===== src/rtl/pipe_pkg.sv =====
// Shared widths and bundle field offsets for the pipeline-stage registers.
package pipe_pkg;

    // ID/EX boundary
    localparam int IDEX_CTRL_W = 16;
    localparam int IDEX_DATA_W = 197;

    // ID/EX control bundle, LSB offsets
    localparam int IDEX_ALUOP_LSB      = 0;   // [3]
    localparam int IDEX_WBSEL_LSB      = 3;   // [2]
    localparam int IDEX_RWSEL_LSB      = 5;   // [2]
    localparam int IDEX_RFWR_BIT       = 7;
    localparam int IDEX_DMWR_BIT       = 8;
    localparam int IDEX_LTYPEEXTOP_LSB = 9;   // [3]
    localparam int IDEX_LTYPESEL_BIT   = 12;
    localparam int IDEX_ALUSRCA_BIT    = 13;
    localparam int IDEX_ALUSRCB_BIT    = 14;
    localparam int IDEX_READMEN_BIT    = 15;

    typedef struct packed {
        logic       read_men;
        logic       alu_src_b;
        logic       alu_src_a;
        logic       ltype_sel;
        logic [2:0] ltype_ext_op;
        logic       dm_wr;
        logic       rf_wr;
        logic [1:0] rw_sel;
        logic [1:0] wb_sel;
        logic [2:0] alu_op;
    } idex_ctrl_t;

    // ID/EX data bundle, LSB offsets
    localparam int IDEX_BUSA_LSB     = 0;    // [32]
    localparam int IDEX_BUSB_LSB     = 32;   // [32]
    localparam int IDEX_IMM32_LSB    = 64;   // [32]
    localparam int IDEX_RS_LSB       = 96;   // [5]
    localparam int IDEX_RT_LSB       = 101;  // [5]
    localparam int IDEX_RD_LSB       = 106;  // [5]
    localparam int IDEX_OP_LSB       = 111;  // [6]
    localparam int IDEX_FUNCT_LSB    = 117;  // [6]
    localparam int IDEX_BOPCODE_LSB  = 123;  // [5]
    localparam int IDEX_PCADDONE_LSB = 128;  // [30], PC+1 word address [31:2]
    localparam int IDEX_S_LSB        = 158;  // [5], shift amount
    localparam int IDEX_SAVETYPE_LSB = 163;  // [2]
    localparam int IDEX_INSTR_LSB    = 165;  // [32]

    // Other boundaries
    localparam int IFID_CTRL_W  = 1;    // no decoded control yet; width kept non-zero
    localparam int IFID_DATA_W  = 62;   // PcAddOne[30] + Instr[32]
    localparam int EXMEM_CTRL_W = 11;   // WbSel, RwSel, RfWr, DmWr, LTypeExtOp, LTypeSel, ReadMen
    localparam int EXMEM_DATA_W = 133;  // AluOut, busB, rd, PcAddOne, SaveType, Instr
    localparam int MEMWB_CTRL_W = 5;    // WbSel, RwSel, RfWr
    localparam int MEMWB_DATA_W = 99;   // MemOut, AluOut, rd, PcAddOne

endpackage


===== src/rtl/pipe_slot.sv =====
// One pipeline slot: valid + control + datapath register.
// Control is zeroed whenever the slot becomes invalid; datapath only
// updates when a valid entry is written so it holds across bubbles.
module pipe_slot
    import pipe_pkg::*;
#(
    parameter int CTRL_W = IDEX_CTRL_W,
    parameter int DATA_W = IDEX_DATA_W
) (
    input  logic              clk,
    input  logic              rst_n,
    input  logic              load,
    input  logic              clear,
    input  logic              valid_d,
    input  logic [CTRL_W-1:0] ctrl_d,
    input  logic [DATA_W-1:0] data_d,
    output logic              valid_q,
    output logic [CTRL_W-1:0] ctrl_q,
    output logic [DATA_W-1:0] data_q
);

    // Slot register: clear beats load; ctrl follows valid.
    always_ff @(posedge clk or negedge rst_n) begin
        if (!rst_n) begin
            valid_q <= 1'b0;
            ctrl_q  <= '0;
            data_q  <= '0;
        end else if (clear) begin
            valid_q <= 1'b0;
            ctrl_q  <= '0;
        end else if (load) begin
            valid_q <= valid_d;
            ctrl_q  <= valid_d ? ctrl_d : '0;
            if (valid_d) data_q <= data_d;
        end
    end

endmodule


===== src/rtl/pipe_stage_reg.sv =====
// Pipeline-stage register with valid/ready flow control, flush, optional
// skid slot and a saturating bubble counter. Outputs come only from the
// main slot; the skid slot absorbs the one input accepted during a stall.
module pipe_stage_reg
    import pipe_pkg::*;
#(
    parameter int CTRL_W = IDEX_CTRL_W,
    parameter int DATA_W = IDEX_DATA_W,
    parameter int SKID   = 1,
    parameter int CNT_W  = 16
) (
    input  logic              clk,
    input  logic              rst_n,
    input  logic              in_valid,
    output logic              in_ready,
    input  logic [CTRL_W-1:0] in_ctrl,
    input  logic [DATA_W-1:0] in_data,
    input  logic              flush,
    output logic              out_valid,
    input  logic              out_ready,
    output logic [CTRL_W-1:0] out_ctrl,
    output logic [DATA_W-1:0] out_data,
    input  logic              cnt_clr,
    output logic [CNT_W-1:0]  bubble_cnt
);

    logic              in_fire, out_fire;
    logic              main_valid, main_load, main_valid_d;
    logic [CTRL_W-1:0] main_ctrl, main_ctrl_d;
    logic [DATA_W-1:0] main_data, main_data_d;
    logic              skid_valid;
    logic [CTRL_W-1:0] skid_ctrl;
    logic [DATA_W-1:0] skid_data;
    logic [CNT_W-1:0]  bubble_q, bubble_d;

    // A flushed cycle's input is dropped even if in_ready was high.
    assign in_fire  = in_valid & in_ready & ~flush;
    assign out_fire = main_valid & out_ready;

    // Main refills whenever it drains or is empty; skid (older) wins over input.
    // Skid is never valid while main is empty, so the mux is safe then too.
    assign main_load    = out_fire | ~main_valid;
    assign main_valid_d = skid_valid | in_fire;
    assign main_ctrl_d  = skid_valid ? skid_ctrl : in_ctrl;
    assign main_data_d  = skid_valid ? skid_data : in_data;

    pipe_slot #(.CTRL_W(CTRL_W), .DATA_W(DATA_W)) u_main (
        .clk     (clk),
        .rst_n   (rst_n),
        .load    (main_load),
        .clear   (flush),
        .valid_d (main_valid_d),
        .ctrl_d  (main_ctrl_d),
        .data_d  (main_data_d),
        .valid_q (main_valid),
        .ctrl_q  (main_ctrl),
        .data_q  (main_data)
    );

    generate
        if (SKID != 0) begin : g_skid
            logic skid_load, skid_valid_d;
            // Fill on an input accepted during a stall; empty when main takes it.
            assign skid_valid_d = in_fire & main_valid & ~out_ready;
            assign skid_load    = skid_valid_d | (out_fire & skid_valid);

            pipe_slot #(.CTRL_W(CTRL_W), .DATA_W(DATA_W)) u_skid (
                .clk     (clk),
                .rst_n   (rst_n),
                .load    (skid_load),
                .clear   (flush),
                .valid_d (skid_valid_d),
                .ctrl_d  (in_ctrl),
                .data_d  (in_data),
                .valid_q (skid_valid),
                .ctrl_q  (skid_ctrl),
                .data_q  (skid_data)
            );
            // Registered ready: straight off the skid valid flop.
            assign in_ready = ~skid_valid;
        end else begin : g_noskid
            assign skid_valid = 1'b0;
            assign skid_ctrl  = '0;
            assign skid_data  = '0;
            assign in_ready   = ~main_valid | out_ready;
        end
    endgenerate

    assign out_valid  = main_valid;
    assign out_ctrl   = main_ctrl & {CTRL_W{main_valid}};
    assign out_data   = main_data;
    assign bubble_cnt = bubble_q;

    // Bubble counter next state: clear first, then saturating increment.
    always_comb begin
        bubble_d = bubble_q;
        if (cnt_clr)
            bubble_d = '0;
        else if (out_ready && !main_valid && (bubble_q != {CNT_W{1'b1}}))
            bubble_d = bubble_q + CNT_W'(1);
    end

    // Bubble counter register; flush does not touch it.
    always_ff @(posedge clk or negedge rst_n) begin
        if (!rst_n) bubble_q <= '0;
        else        bubble_q <= bubble_d;
    end

endmodule


===== config.mk =====
export PLATFORM = asap7
export DESIGN_NAME = pipe_stage_reg
export DESIGN_NICKNAME = d
export VERILOG_FILES = /design/src/rtl/pipe_pkg.sv /design/src/rtl/pipe_slot.sv /design/src/rtl/pipe_stage_reg.sv
export SDC_FILE = /design/constraint.sdc
export NUM_CORES = 1
export LEC_CHECK = 0
export BUFFER_PORTS_ARGS = -buffer_cell BUFx2_ASAP7_75t_R
export CAP_MARGIN = 10
export CELL_PAD_IN_SITES_DETAIL_PLACEMENT = 2
export CELL_PAD_IN_SITES_GLOBAL_PLACEMENT = 2
export CORE_UTILIZATION = 40
export CORNER = WC
export DETAILED_ROUTE_END_ITERATION = 8
export GPL_TIMING_DRIVEN = 0
export HOLD_SLACK_MARGIN = 15.0
export PLACE_DENSITY = 0.95
export SLEW_MARGIN = 25
export SYNTH_ARGS = -nofsm -noshare
export SYNTH_HDL_FRONTEND = slang
export SYNTH_HIERARCHICAL = 1
export SYNTH_MINIMUM_KEEP_SIZE = 0
export SYNTH_SLANG_ARGS = --single-unit
export TNS_END_PERCENT = 100

===== constraint.sdc =====
# times in ps, capacitances in fF
create_clock -name clk -period 1500 [get_ports clk]
set_input_delay 150 -clock clk [delete_from_list [all_inputs] [get_ports clk]]
set_output_delay 150 -clock clk [all_outputs]
set_load 2 [all_outputs]

==> results of run 1 <==
## registers in the layout, indices dropped and copies added, names as in the netlist
signal and count:
bubble_cnt 16, u_main/data_q 197, u_main/ctrl_q 16, u_main/valid_q 1, g_skid.u_skid/valid_q 1, g_skid.u_skid/ctrl_q 16, g_skid.u_skid/data_q 197
## how the worst max path moves through the flow
stage	from	to	slack [ps]	cells after the start
after floorplan	g_skid.u_skid/valid_q$_DFFE_PN0P_	g_skid.u_skid/data_q[100]$_DFFE_PN0P_	966	12
after CTS	g_skid.u_skid/valid_q$_DFFE_PN0P_	in_ready	767	6
after detailed placement	g_skid.u_skid/valid_q$_DFFE_PN0P_	u_main/data_q[95]$_DFFE_PN0P_	832	10
after global routing	g_skid.u_skid/valid_q$_DFFE_PN0P_	in_ready	746	6
final	g_skid.u_skid/valid_q$_DFFE_PN0P_	in_ready	775	6
after global placement	rst_n	bubble_cnt[14]$_DFFE_PN0P_	-162	1
## cells in the mapped netlist
cell / count / area share [%]
BUFx3_ASAP7_75t_R: 4 / 0.10
NAND2x1_ASAP7_75t_R: 7 / 0.18
NOR2x1_ASAP7_75t_R: 35 / 0.90
AND2x2_ASAP7_75t_R: 231 / 5.9
AOI21x1_ASAP7_75t_R: 2 / 0.069
AOI211x1_ASAP7_75t_R: 3 / 0.15
BUFx6f_ASAP7_75t_R: 13 / 0.56
OAI21x1_ASAP7_75t_R: 6 / 0.21
OR4x1_ASAP7_75t_R: 4 / 0.12
AND5x1_ASAP7_75t_R: 1 / 0.034
AND3x1_ASAP7_75t_R: 40 / 1.0
DFFASRHQNx1_ASAP7_75t_R: 444 / 49
OA21x2_ASAP7_75t_R: 32 / 0.96
AO21x1_ASAP7_75t_R: 613 / 16
XNOR2x2_ASAP7_75t_R: 1 / 0.047
OR3x1_ASAP7_75t_R: 10 / 0.26
TIEHIx1_ASAP7_75t_R: 3 / 0.039
AOI221x1_ASAP7_75t_R: 1 / 0.060
OA211x2_ASAP7_75t_R: 4 / 0.14
BUFx12f_ASAP7_75t_R: 22 / 1.7
BUFx2_ASAP7_75t_R: 204 / 4.4
OR4x2_ASAP7_75t_R: 3 / 0.10
INVx1_ASAP7_75t_R: 455 / 5.9
OR2x2_ASAP7_75t_R: 4 / 0.10
AND4x1_ASAP7_75t_R: 394 / 12
## where the power goes
part	total [uW]	switching, uW	internal (uW)	leakage (uW)
combinational	155	87.9	63.7	3.45
sequential	230	8.35	220	0.893
clock	223	102	121	0.243
## area by class of cell
| type | instances | area [um^2] | share of cell area (%) |
|---|---|---|---|
| inverter | 455 | 19.9 | 4.79 |
| tie | 444 | 19.4 | 4.67 |
| clock buffer | 41 | 10.8 | 2.60 |
| tap | 268 | 7.81 | 1.88 |
| sequential | 444 | 168 | 40.5 |
| multi-input combinational | 1391 | 129 | 31.0 |
| timing repair buffer | 459 | 36.7 | 8.84 |
| clock inverter | 9 | 0.744 | 0.179 |
| buffer | 243 | 22.9 | 5.51 |
## worst max-delay path: cells and delay by family (launching register included)
kind | cells | cell delay, ps
buf+inv | 6 | 332
flops | 1 | 95
## cell usage in the layout (no fill, tap or decap), types with 22 or more instances in the layout
cell type and count:
NOR2x1_ASAP7_75t_R 35, INVx1_ASAP7_75t_R 455, BUFx16f_ASAP7_75t_R 27, AND2x2_ASAP7_75t_R 231, DFFASRHQNx1_ASAP7_75t_R 444, AO21x1_ASAP7_75t_R 613, OA21x2_ASAP7_75t_R 32, AND3x1_ASAP7_75t_R 40
BUFx12f_ASAP7_75t_R 22, BUFx2_ASAP7_75t_R 656, AND4x1_ASAP7_75t_R 394, TIEHIx1_ASAP7_75t_R 444
## metrics by stage
| step | setup slack, ps | hold slack [ps] | total power (uW) | TNS (ps) | utilization, % |
|---|---|---|---|---|---|
| 6_report | 775 | 27.4 | 607 | 0 | 49.4 |
| 4_1_cts | 767 | 18.0 | 610 | 0 | 49.4 |
| 3_5_place_dp | 832 | 99.8 | 389 | 0 | 48.0 |
| 2_1_floorplan | 966 | 91.2 | 323 | 0 | - |
| 3_3_place_gp | -162 | 100 | 384 | -44028 | 47.6 |
| 5_1_grt | 746 | 19.1 | 626 | 0 | 49.4 |
## repair_timing
action / CTS / global route
hold endpoints to repair: 21 / 0
gates resized for setup: 0 / 0
hold buffers: 1 / 0
setup endpoints to repair: 0 / 0
## routing by layer
layer	GRT usage (%)	wire length (um)	vias to the layer above	share of wire (%)
M7	0	0	-	0
M6	0	0	0	0
M5	3.35	494	4	4.6
M4	4.56	1120	321	10
M3	27.8	5390	1624	50
M2	28.1	3830	15700	35
M1	-	-	9866	-
## kinds of logic (layout without fill, tap and decap cells)
group | after synthesis | after routing | synth area share [%]
other cells | 3 | 444 | 0.0386
xor+xnor | 1 | 1 | 0.0472
compound gates | 661 | 661 | 17.4
buf+inv | 698 | 1207 | 12.6
flops | 444 | 444 | 49.5
simple gates | 729 | 729 | 20.5
==> impl_metrics.csv, run 1 <==
group,metric,value,unit
sta,post-route-period-util,48.3,%
sta,layout_min_cycle_time,725,ps
floorplan,die_width,31.2,um
sta,relSlewSlack,62.3,%
floorplan,core,841,um^2
grt,grt_first_pass_wirelength,16.0,mm
critical_path,crit_slowest_cell,"DFFASRHQNx1_ASAP7_75t_R",
logic_synthesis,post_synth_inst_count,2536,
placed_design,gp_congestion,0.591,
grt,grt_pass1_vias,26900,
critical_path,sort_of_element_at_the_start_of_the_critical_path,"flop",
layout,antennaDiodeCount,0,
drt,dr.pass1.iters,5,
drt,total_via_count_in_the_routed_design,27600,
drt,ant_nets,0,
pwr,vdd_ir_drop_max,0.000826,V
clocking,root_buffer,"BUFx8_ASAP7_75t_R",
layout,layout.filler_cells,5705,
drt,detail_route.drc_violations,0,
critical_path,crit_arrival,575,ps
clocking,clock_latency_late_sink,144,ps
clocking,cts_buffer_depth,3,
clocking,cts_setup_buffers,0,
sta,drv_slew,0,
layout,area.growth.synth_to_final,22.2,%
placed_design,standard_cell_area_after_detailed_placement,404,um^2
pwr,p_leak,4.58,uW
sta,setup_viol,0,
logic_synthesis,synth.cell_area,340,um^2
placed_design,dp.final_hpwl,8.26,mm
status,status,"finished, final reports clean",
clocking,h-tree-depth,1,
sta,timing.fmax,1380,MHz
floorplan,floorplan.initialDensity,40.4,%
floorplan,floorplan.io_pins,450,
critical_path,timing.critical_path.required,1350,ps
critical_path,worst-r2r-setup-slack,820,ps
critical_path,cp_peak_stage_delay,95,ps
critical_path,crit_top_cell,"BUFx2_ASAP7_75t_R",
floorplan,die_h,31.2,um
critical_path,timing.rr.end,"u_main/data_q[95]$_DFFE_PN0P_",
critical_path,end_kind,"output port",
grt,grt_overflow_total,0,
sta,finClkSkew,16.2,ps
critical_path,worst-setup-path-type,"flop to output port",
logic_synthesis,synthesis_warnings,34,
drt,wl_per_cell,2.89,um
logic_synthesis,postSynthRegisterBits,444,
clocking,count_of_clock_tree_sinks,444,
layout,design_area,415,um^2
clocking,clk_transition_reported_paths,25,ps
logic_synthesis,synth-seq-area-share,49.5,%
floorplan,dieArea,971,um^2
hold_path,hold_path_class,"primary input to async pin",
grt,grt_util_all_layers,13.1,%
logic_synthesis,synthesized_area_per_cell,0.134,um^2
sta,grt_setup_unrepaired,"false",
critical_path,cp_max_fo,10,
clocking,numCtsBuffers,28,
clocking,tritoncts,"done",
drt,vias_per_cell,7.34,
sta,finalHoldViolCount,0,
layout,drive_above_1_share,29.5,%
sta,worst-slew-pin-transition,121,ps
floorplan,rows,107,
drt,drt_first_iter_violations,667,
logic_synthesis,post_synth_cell_types,25,
run,cap_violations,0,
pwr,power_density,1460,nW/um^2
critical_path,startpoint_of_the_lowest_slack_register_to_register_path,"g_skid.u_skid/valid_q$_DFFE_PN0P_",
grt,grt_max_degree,53,
layout,nets,3685,
placed_design,portBuffers,449,
drt,wirelength,10.8,mm
critical_path,crit_chain,"INVx1, BUFx2, INVx1, BUFx2, BUFx2, BUFx2",
critical_path,r2r_cells,10,
placed_design,post-place-cells,3703,
layout,instances_no_fill,3754,
Note: power is estimated with default switching activity, not from simulation.
==> inputs of run 2 (changes only) <==
ABC_AREA = 1   (was default)
CORE_UTILIZATION = 38   (was 40)
PLACE_DENSITY = 0.94   (was 0.95)
clock period = 705 ps   (was 1500 ps; I/O delays follow)
==> impl_metrics.csv, run 2 <==
group,metric,value,unit
status,status,"finished, final reports clean",
logic_synthesis,postSynthRegisterBits,444,
logic_synthesis,post_synth_xor_area_fraction,0.0859,%
logic_synthesis,synth.cell_area,373,um^2
floorplan,dieArea,1110,um^2
drt,vias_per_cell,7.03,
drt,ant_nets,0,
sta,finClkSkew,20.8,ps
layout,layout.core_utilization,52.0,%
sta,grt_setup_unrepaired,"false",
drt,wirelength,16.3,mm
grt,grt_first_pass_wirelength,23.3,mm
grt,m2_usage,33.7,%
critical_path,crit_arrival,815,ps
sta,finalHoldViolCount,0,
clocking,clk_transition_reported_paths,26,ps
critical_path,timing.critical_path.required,823,ps
floorplan,die_h,33.3,um
pwr,power_density,2760,nW/um^2
layout,area.growth.synth_to_final,35.1,%
critical_path,end_kind,"flop",
critical_path,worst-setup-path-type,"flop to flop",
hold_path,worst_hold_path.num_cells,6,
hold_path,hold_path_class,"primary input to flop",
sta,post-route-period-util,98.9,%
clocking,h-tree-depth,1,
critical_path,cp_num_buf_inv,6,
critical_path,r2r_cells,11,
critical_path,critical_path_depth,11,
grt,grt_util_all_layers,17.3,%
placed_design,portBuffers,449,
floorplan,rows,115,
critical_path,startpoint_of_the_lowest_slack_register_to_register_path,"g_skid.u_skid/valid_q$_DFFE_PN0P_",
logic_synthesis,yosys.area.top_type_share,45.1,%
logic_synthesis,post-synth-top-area-cell,"DFFASRHQNx1_ASAP7_75t_R",
drt,detailroute.wirelength.m4,1.45,mm
placed_design,post-place-cells,4117,
clocking,root_buffer,"BUFx8_ASAP7_75t_R",
logic_synthesis,synth_async_sr_flop_share,100,%
layout,final_common_cell,"BUFx2_ASAP7_75t_R",
layout,antennaDiodeCount,0,
layout,largest_registers_in_the_final_layout,"g_skid.u_skid/data_q (197), u_main/data_q (197)",
critical_path,cp_max_fo,10,
drt,detail_route.drc_violations,0,
critical_path,crit_top_cell,"BUFx2_ASAP7_75t_R",
grt,grt_max_degree,51,
critical_path,crit_chain,"INVx1, BUFx2, INVx2, AND5x1, AO21x2, NAND2x2, BUFx3, BUFx2, OAI21x1, OAI21x1, BUFx2",
critical_path,critical_path.top_delay_family,"buffers and inverters",
sta,timing.fmax,1430,MHz
clocking,cts_buffer_depth,3,
logic_synthesis,post_synth_cell_types,24,
floorplan,floorplan.initialDensity,38.4,%
hold_path,min_to,"g_skid.u_skid/data_q[54]$_DFFE_PN0P_",
logic_synthesis,ys.flop_type,"DFFASRHQNx1_ASAP7_75t_R",
placed_design,gp_congestion,0.566,
layout,design_area,504,um^2
hold_path,hold_path.startpoint,"in_data[54]",
critical_path,cp_peak_stage_delay,105,ps
run,cap_violations,0,
drt,m3_length,8.96,mm
critical_path,crit_slowest_cell,"DFFASRHQNx1_ASAP7_75t_R",
placed_design,standard_cell_area_after_detailed_placement,438,um^2
critical_path,timing.rr.end,"g_skid.u_skid/data_q[172]$_DFFE_PN0P_",
grt,grt_util_m4,4.32,%
logic_synthesis,synth_compound_area_share,31.7,%
drt,wl_per_cell,3.33,um
logic_synthesis,synth-seq-area-share,45.1,%
layout,drive_above_1_share,36.8,%
clocking,count_of_clock_tree_sinks,444,
clocking,clock_latency_late_sink,153,ps
logic_synthesis,yosys-top-cells-area,"DFFASRHQNx1_ASAP7_75t_R, OAI21x1_ASAP7_75t_R, INVx1_ASAP7_75t_R",
floorplan,core,971,um^2
floorplan,floorplan.io_pins,450,
drt,dr.pass1.iters,5,
placed_design,dp.final_hpwl,8.41,mm
critical_path,worst-r2r-setup-slack,8,ps
pwr,p_leak,5.61,uW
sta,setup_viol,0,
grt,global_route.usage.m3,40.7,%
grt,busiest_layer,"M3",
critical_path,sort_of_element_at_the_start_of_the_critical_path,"flop",
logic_synthesis,synth_common_cells,"INVx1_ASAP7_75t_R, OAI21x1_ASAP7_75t_R, DFFASRHQNx1_ASAP7_75t_R",
logic_synthesis,post_synth_inst_count,2929,
layout,nets,4813,
grt,grt_pass1_vias,33800,
clocking,numCtsBuffers,29,
sta,relSlewSlack,51.1,%
sta,worst-slew-pin-transition,157,ps
drt,drt_first_iter_violations,484,
pwr,finalPower,1390,uW
logic_synthesis,synthesis_warnings,34,
drt,total_via_count_in_the_routed_design,34500,
layout,mostFrequentLayoutCells,"BUFx2_ASAP7_75t_R, INVx1_ASAP7_75t_R, OAI21x1_ASAP7_75t_R",
pwr,vdd_ir_drop_max,0.00185,V
logic_synthesis,post_synth_and_or_nand_nor_area_fraction,8.59,%
layout,instances_no_fill,4903,
sta,layout_min_cycle_time,697,ps
grt,grt_overflow_total,0,
clocking,tritoncts,"done",
floorplan,die_width,33.3,um
drt,routedLengthm2,5.11,mm
logic_synthesis,synth-adder-area-share,0,%
logic_synthesis,synth_comb_area_leader,"compound AO/OA/AOI/OAI gates",
logic_synthesis,yosys.cell_count.top_type,"INVx1_ASAP7_75t_R",
sta,drv_slew,0,
logic_synthesis,synthesized_area_per_cell,0.127,um^2
[run 2: changes by cell type after synthesis, moves of 14 or more]
cell / before / now
AO21x1_ASAP7_75t_R: 613 / 217
BUFx4f_ASAP7_75t_R: 0 / 38
AND4x1_ASAP7_75t_R: 394 / 0
INVx1_ASAP7_75t_R: 455 / 873
BUFx12f_ASAP7_75t_R: 22 / 1
OA21x2_ASAP7_75t_R: 32 / 2
AND3x1_ASAP7_75t_R: 40 / 0
OAI21x1_ASAP7_75t_R: 6 / 837
NOR2x1_ASAP7_75t_R: 35 / 20
NAND2x2_ASAP7_75t_R: 0 / 14
BUFx2_ASAP7_75t_R: 204 / 134
NAND2x1_ASAP7_75t_R: 7 / 63
[run 2: worst reg2reg max path, stage delays in order (launching register included)]
cell                     delay (ps)
DFFASRHQNx1_ASAP7_75t_R         105
INVx1_ASAP7_75t_R                38
BUFx2_ASAP7_75t_R                65
INVx2_ASAP7_75t_R                55
AND5x1_ASAP7_75t_R               78
AO21x2_ASAP7_75t_R               67
NAND2x2_ASAP7_75t_R              36
BUFx3_ASAP7_75t_R                56
BUFx2_ASAP7_75t_R                77
OAI21x1_ASAP7_75t_R              36
OAI21x1_ASAP7_75t_R              19
BUFx2_ASAP7_75t_R                31
[run 2: kinds of logic (layout without fill, tap and decap cells)]
group,Yosys count,count (layout)
flops,444,444
other cells,3,444
compound gates,1068,1068
simple gates,347,347
xor+xnor,2,2
buf+inv,1065,2310
[run 2: layout make-up]
class | instances | area, um^2
buffer | 186 | 15.8
clock buffer | 44 | 11.3
clock inverter | 8 | 1.24
fill | 6970 | 466
inverter | 879 | 38.5
multi-input combinational | 1417 | 151
sequential | 444 | 168
tap | 288 | 8.40
tie | 444 | 19.4
timing repair buffer | 1193 | 90.7
[run 2: routing by layer]
| metal | up-vias | part of all wire, % |
|---|---|---|
| M2 | 19900 | 31 |
| M6 | 4 | 0.018 |
| M7 | - | 0.17 |
| M4 | 432 | 8.9 |
| M1 | 11700 | - |
| M5 | 8 | 4.7 |
| M3 | 2400 | 55 |
[run 2: worst max path at each step]
stage,from,endpoint
floorplan,g_skid.u_skid/valid_q$_DFFE_PN0P_,g_skid.u_skid/data_q[166]$_DFFE_PN0P_
CTS,g_skid.u_skid/valid_q$_DFFE_PN0P_,g_skid.u_skid/data_q[149]$_DFFE_PN0P_
finish,g_skid.u_skid/valid_q$_DFFE_PN0P_,g_skid.u_skid/data_q[172]$_DFFE_PN0P_
global placement,rst_n,bubble_cnt[13]$_DFFE_PN0P_
detailed placement,g_skid.u_skid/valid_q$_DFFE_PN0P_,g_skid.u_skid/data_q[71]$_DFFE_PN0P_
global route,g_skid.u_skid/valid_q$_DFFE_PN0P_,g_skid.u_skid/data_q[9]$_DFFE_PN0P_
[run 2: power by group]
group	switching (uW)	internal, uW	total [uW]	leakage (uW)
combinational	255	155	414	4.46
sequential	20.0	448	469	0.894
clock	238	269	508	0.255
[run 2: what timing repair did]
action | in CTS | in global routing
pin swaps | 0 | 1
setup buffers | 0 | 1
hold endpoints to repair | 555 | 2
hold buffers | 729 | 2
setup endpoints to repair | 35 | 130
resized for setup | 1 | 11
[run 2: per-stage QoR]
step / hold slack [ps] / setup slack [ps] / setup TNS (ps)
floorplan: 42.3 / 169 / 0
global placement: 92.9 / -916 / -381943
detailed placement: 84.3 / 13.1 / 0
CTS: 15.1 / 7.38 / 0
global route: 16.4 / 0.215 / 0
finish: 21.8 / 7.94 / 0
==> inputs of run 3 (changes only) <==
SETUP_SLACK_MARGIN = 10.0   (was default)
==> impl_metrics.csv, run 3 (same netlist as run 2, synthesis figures left out) <==
group,metric,value,unit
grt,grt_overflow_total,0,
critical_path,r2r_cells,10,
clocking,count_of_clock_tree_sinks,444,
floorplan,die_width,33.3,um
sta,setup-tns-final,0,ps
sta,hold_slack,22.4,ps
clocking,root_buffer,"BUFx8_ASAP7_75t_R",
sta,relSlewSlack,48.8,%
layout,drive_above_1_share,36.8,%
placed_design,post-place-cells,4117,
floorplan,die_h,33.3,um
placed_design,portBuffers,449,
grt,global_route.usage.m3,41.1,%
layout,final_common_cell,"BUFx2_ASAP7_75t_R",
critical_path,timing.critical_path.required,827,ps
floorplan,floorplan.io_pins,450,
grt,grt_first_pass_wirelength,23.3,mm
pwr,finalPower,1400,uW
clocking,numCtsBuffers,29,
drt,ant_nets,0,
drt,wirelength,16.7,mm
layout,antennaDiodeCount,0,
grt,grt_pass1_vias,33300,
critical_path,sort_of_element_at_the_start_of_the_critical_path,"flop",
clocking,cts_buffer_depth,3,
clocking,clock_latency_late_sink,156,ps
critical_path,termination_of_the_worst_setup_path,"g_skid.u_skid/ctrl_q[15]$_DFFE_PN0P_",
sta,finalHoldViolCount,0,
clocking,h-tree-depth,1,
grt,grt_max_degree,51,
layout,nets,4813,
clocking,tritoncts,"done",
layout,mostFrequentLayoutCells,"BUFx2_ASAP7_75t_R, INVx1_ASAP7_75t_R, OAI21x1_ASAP7_75t_R",
critical_path,end_kind,"flop",
pwr,p_leak,5.61,uW
floorplan,rows,115,
layout,instances_no_fill,4903,
drt,vias_per_cell,7.07,
placed_design,gp_congestion,0.566,
sta,post-route-period-util,96.3,%
clocking,clk_transition_reported_paths,28,ps
critical_path,startpoint_of_the_lowest_slack_register_to_register_path,"g_skid.u_skid/valid_q$_DFFE_PN0P_",
hold_path,hold_path_class,"primary input to flop",
placed_design,dp.final_hpwl,8.41,mm
drt,dr.pass1.iters,4,
drt,wl_per_cell,3.40,um
layout,layout.filler_cells,7023,
drt,drt_first_iter_violations,550,
floorplan,dieArea,1110,um^2
layout,layout.core_utilization,52.0,%
critical_path,timing.rr.end,"g_skid.u_skid/ctrl_q[15]$_DFFE_PN0P_",
floorplan,core,971,um^2
run,cap_violations,0,
pwr,vdd_ir_drop_max,0.00169,V
floorplan,floorplan.initialDensity,38.4,%
sta,finClkSkew,21.5,ps
grt,grt_util_all_layers,17.3,%
critical_path,worst-setup-path-type,"flop to flop",
pwr,power_density,2770,nW/um^2
drt,detail_route.drc_violations,0,
sta,layout_min_cycle_time,679,ps
layout,area.growth.synth_to_final,35.1,%
critical_path,crit_arrival,801,ps
sta,setup_viol,0,
critical_path,cp_max_fo,10,
grt,busiest_layer,"M3",
drt,total_via_count_in_the_routed_design,34700,
grt,m2_usage,33.2,%
sta,timing.fmax,1470,MHz
sta,worst-slew-pin-transition,164,ps
critical_path,worst-r2r-setup-slack,26,ps
sta,drv_slew,0,
critical_path,cp-startpoint,"g_skid.u_skid/valid_q$_DFFE_PN0P_",
grt,grt_util_m4,4.23,%
sta,grt_setup_unrepaired,"false",
layout,largest_registers_in_the_final_layout,"g_skid.u_skid/data_q (197), u_main/data_q (197)",
status,status,"finished, final reports clean",
## run 3: critical path, cell delays in order (launching register included)
cell and delay (ps):
DFFASRHQNx1_ASAP7_75t_R 88, INVx1_ASAP7_75t_R 31, BUFx2_ASAP7_75t_R 67, INVx2_ASAP7_75t_R 55, AND5x1_ASAP7_75t_R 71, AO21x1_ASAP7_75t_R 69
NOR2x1_ASAP7_75t_R 92, BUFx3_ASAP7_75t_R 81, NAND2x1_ASAP7_75t_R 30, OAI21x1_ASAP7_75t_R 15, BUFx2_ASAP7_75t_R 36
## run 3: final cells by class
cell class	count	area, um^2	area share, %
multi-input cells	1417	151	29.9
flip-flops and latches	444	168	33.4
plain buffers	186	15.9	3.14
repair buffers	1193	90.8	18.0
clock inverters	8	1.24	0.246
tie cells	444	19.4	3.85
clock buffers	44	11.3	2.24
well taps	288	8.40	1.66
inverters	879	38.5	7.64
## run 3: power by group
part / switching [uW] / internal (uW) / leakage (uW)
Combinational: 256 / 155 / 4.46
Clock: 243 / 269 / 0.255
Sequential: 20.6 / 448 / 0.894
## run 3: timing repair
item,in CTS,in global routing
hold endpoints to repair,555,4
endpoints found under the setup margin,91,107
setup buffers,0,1
pin swaps,0,1
hold buffers,729,2
resized for setup,1,13
## run 3: through the flow
stage                     setup slack (ps)  area (um^2)
after CTS                             16.0          504
final                                 26.4          504
after global placement                -916          434
after global routing                  25.0          504
after detailed placement              13.1          438
after floorplan                        169          393
## run 3: worst min path at each step
| stage | startpoint | endpoint | depth (start not counted) |
|---|---|---|---|
| 6_report | in_data[67] | g_skid.u_skid/data_q[67]$_DFFE_PN0P_ | 6 |
| 4_1_cts | in_data[146] | g_skid.u_skid/data_q[146]$_DFFE_PN0P_ | 6 |
| 2_1_floorplan | rst_n | bubble_cnt[0]$_DFFE_PN0P_ | 0 |
| 3_3_place_gp | g_skid.u_skid/data_q[71]$_DFFE_PN0P_ | g_skid.u_skid/data_q[71]$_DFFE_PN0P_ | 3 |
| 5_1_grt | in_data[67] | g_skid.u_skid/data_q[67]$_DFFE_PN0P_ | 6 |
| 3_5_place_dp | rst_n | g_skid.u_skid/data_q[41]$_DFFE_PN0P_ | 1 |
## run 3: layer usage
metal,share of wire (%),routed length (um),vias up
M1,-,-,11700
M2,31,5180,20000
M3,55,9250,2437
M4,8.5,1420,466
M5,4.9,815,8
M6,0.012,2,6
M7,0.17,28,-
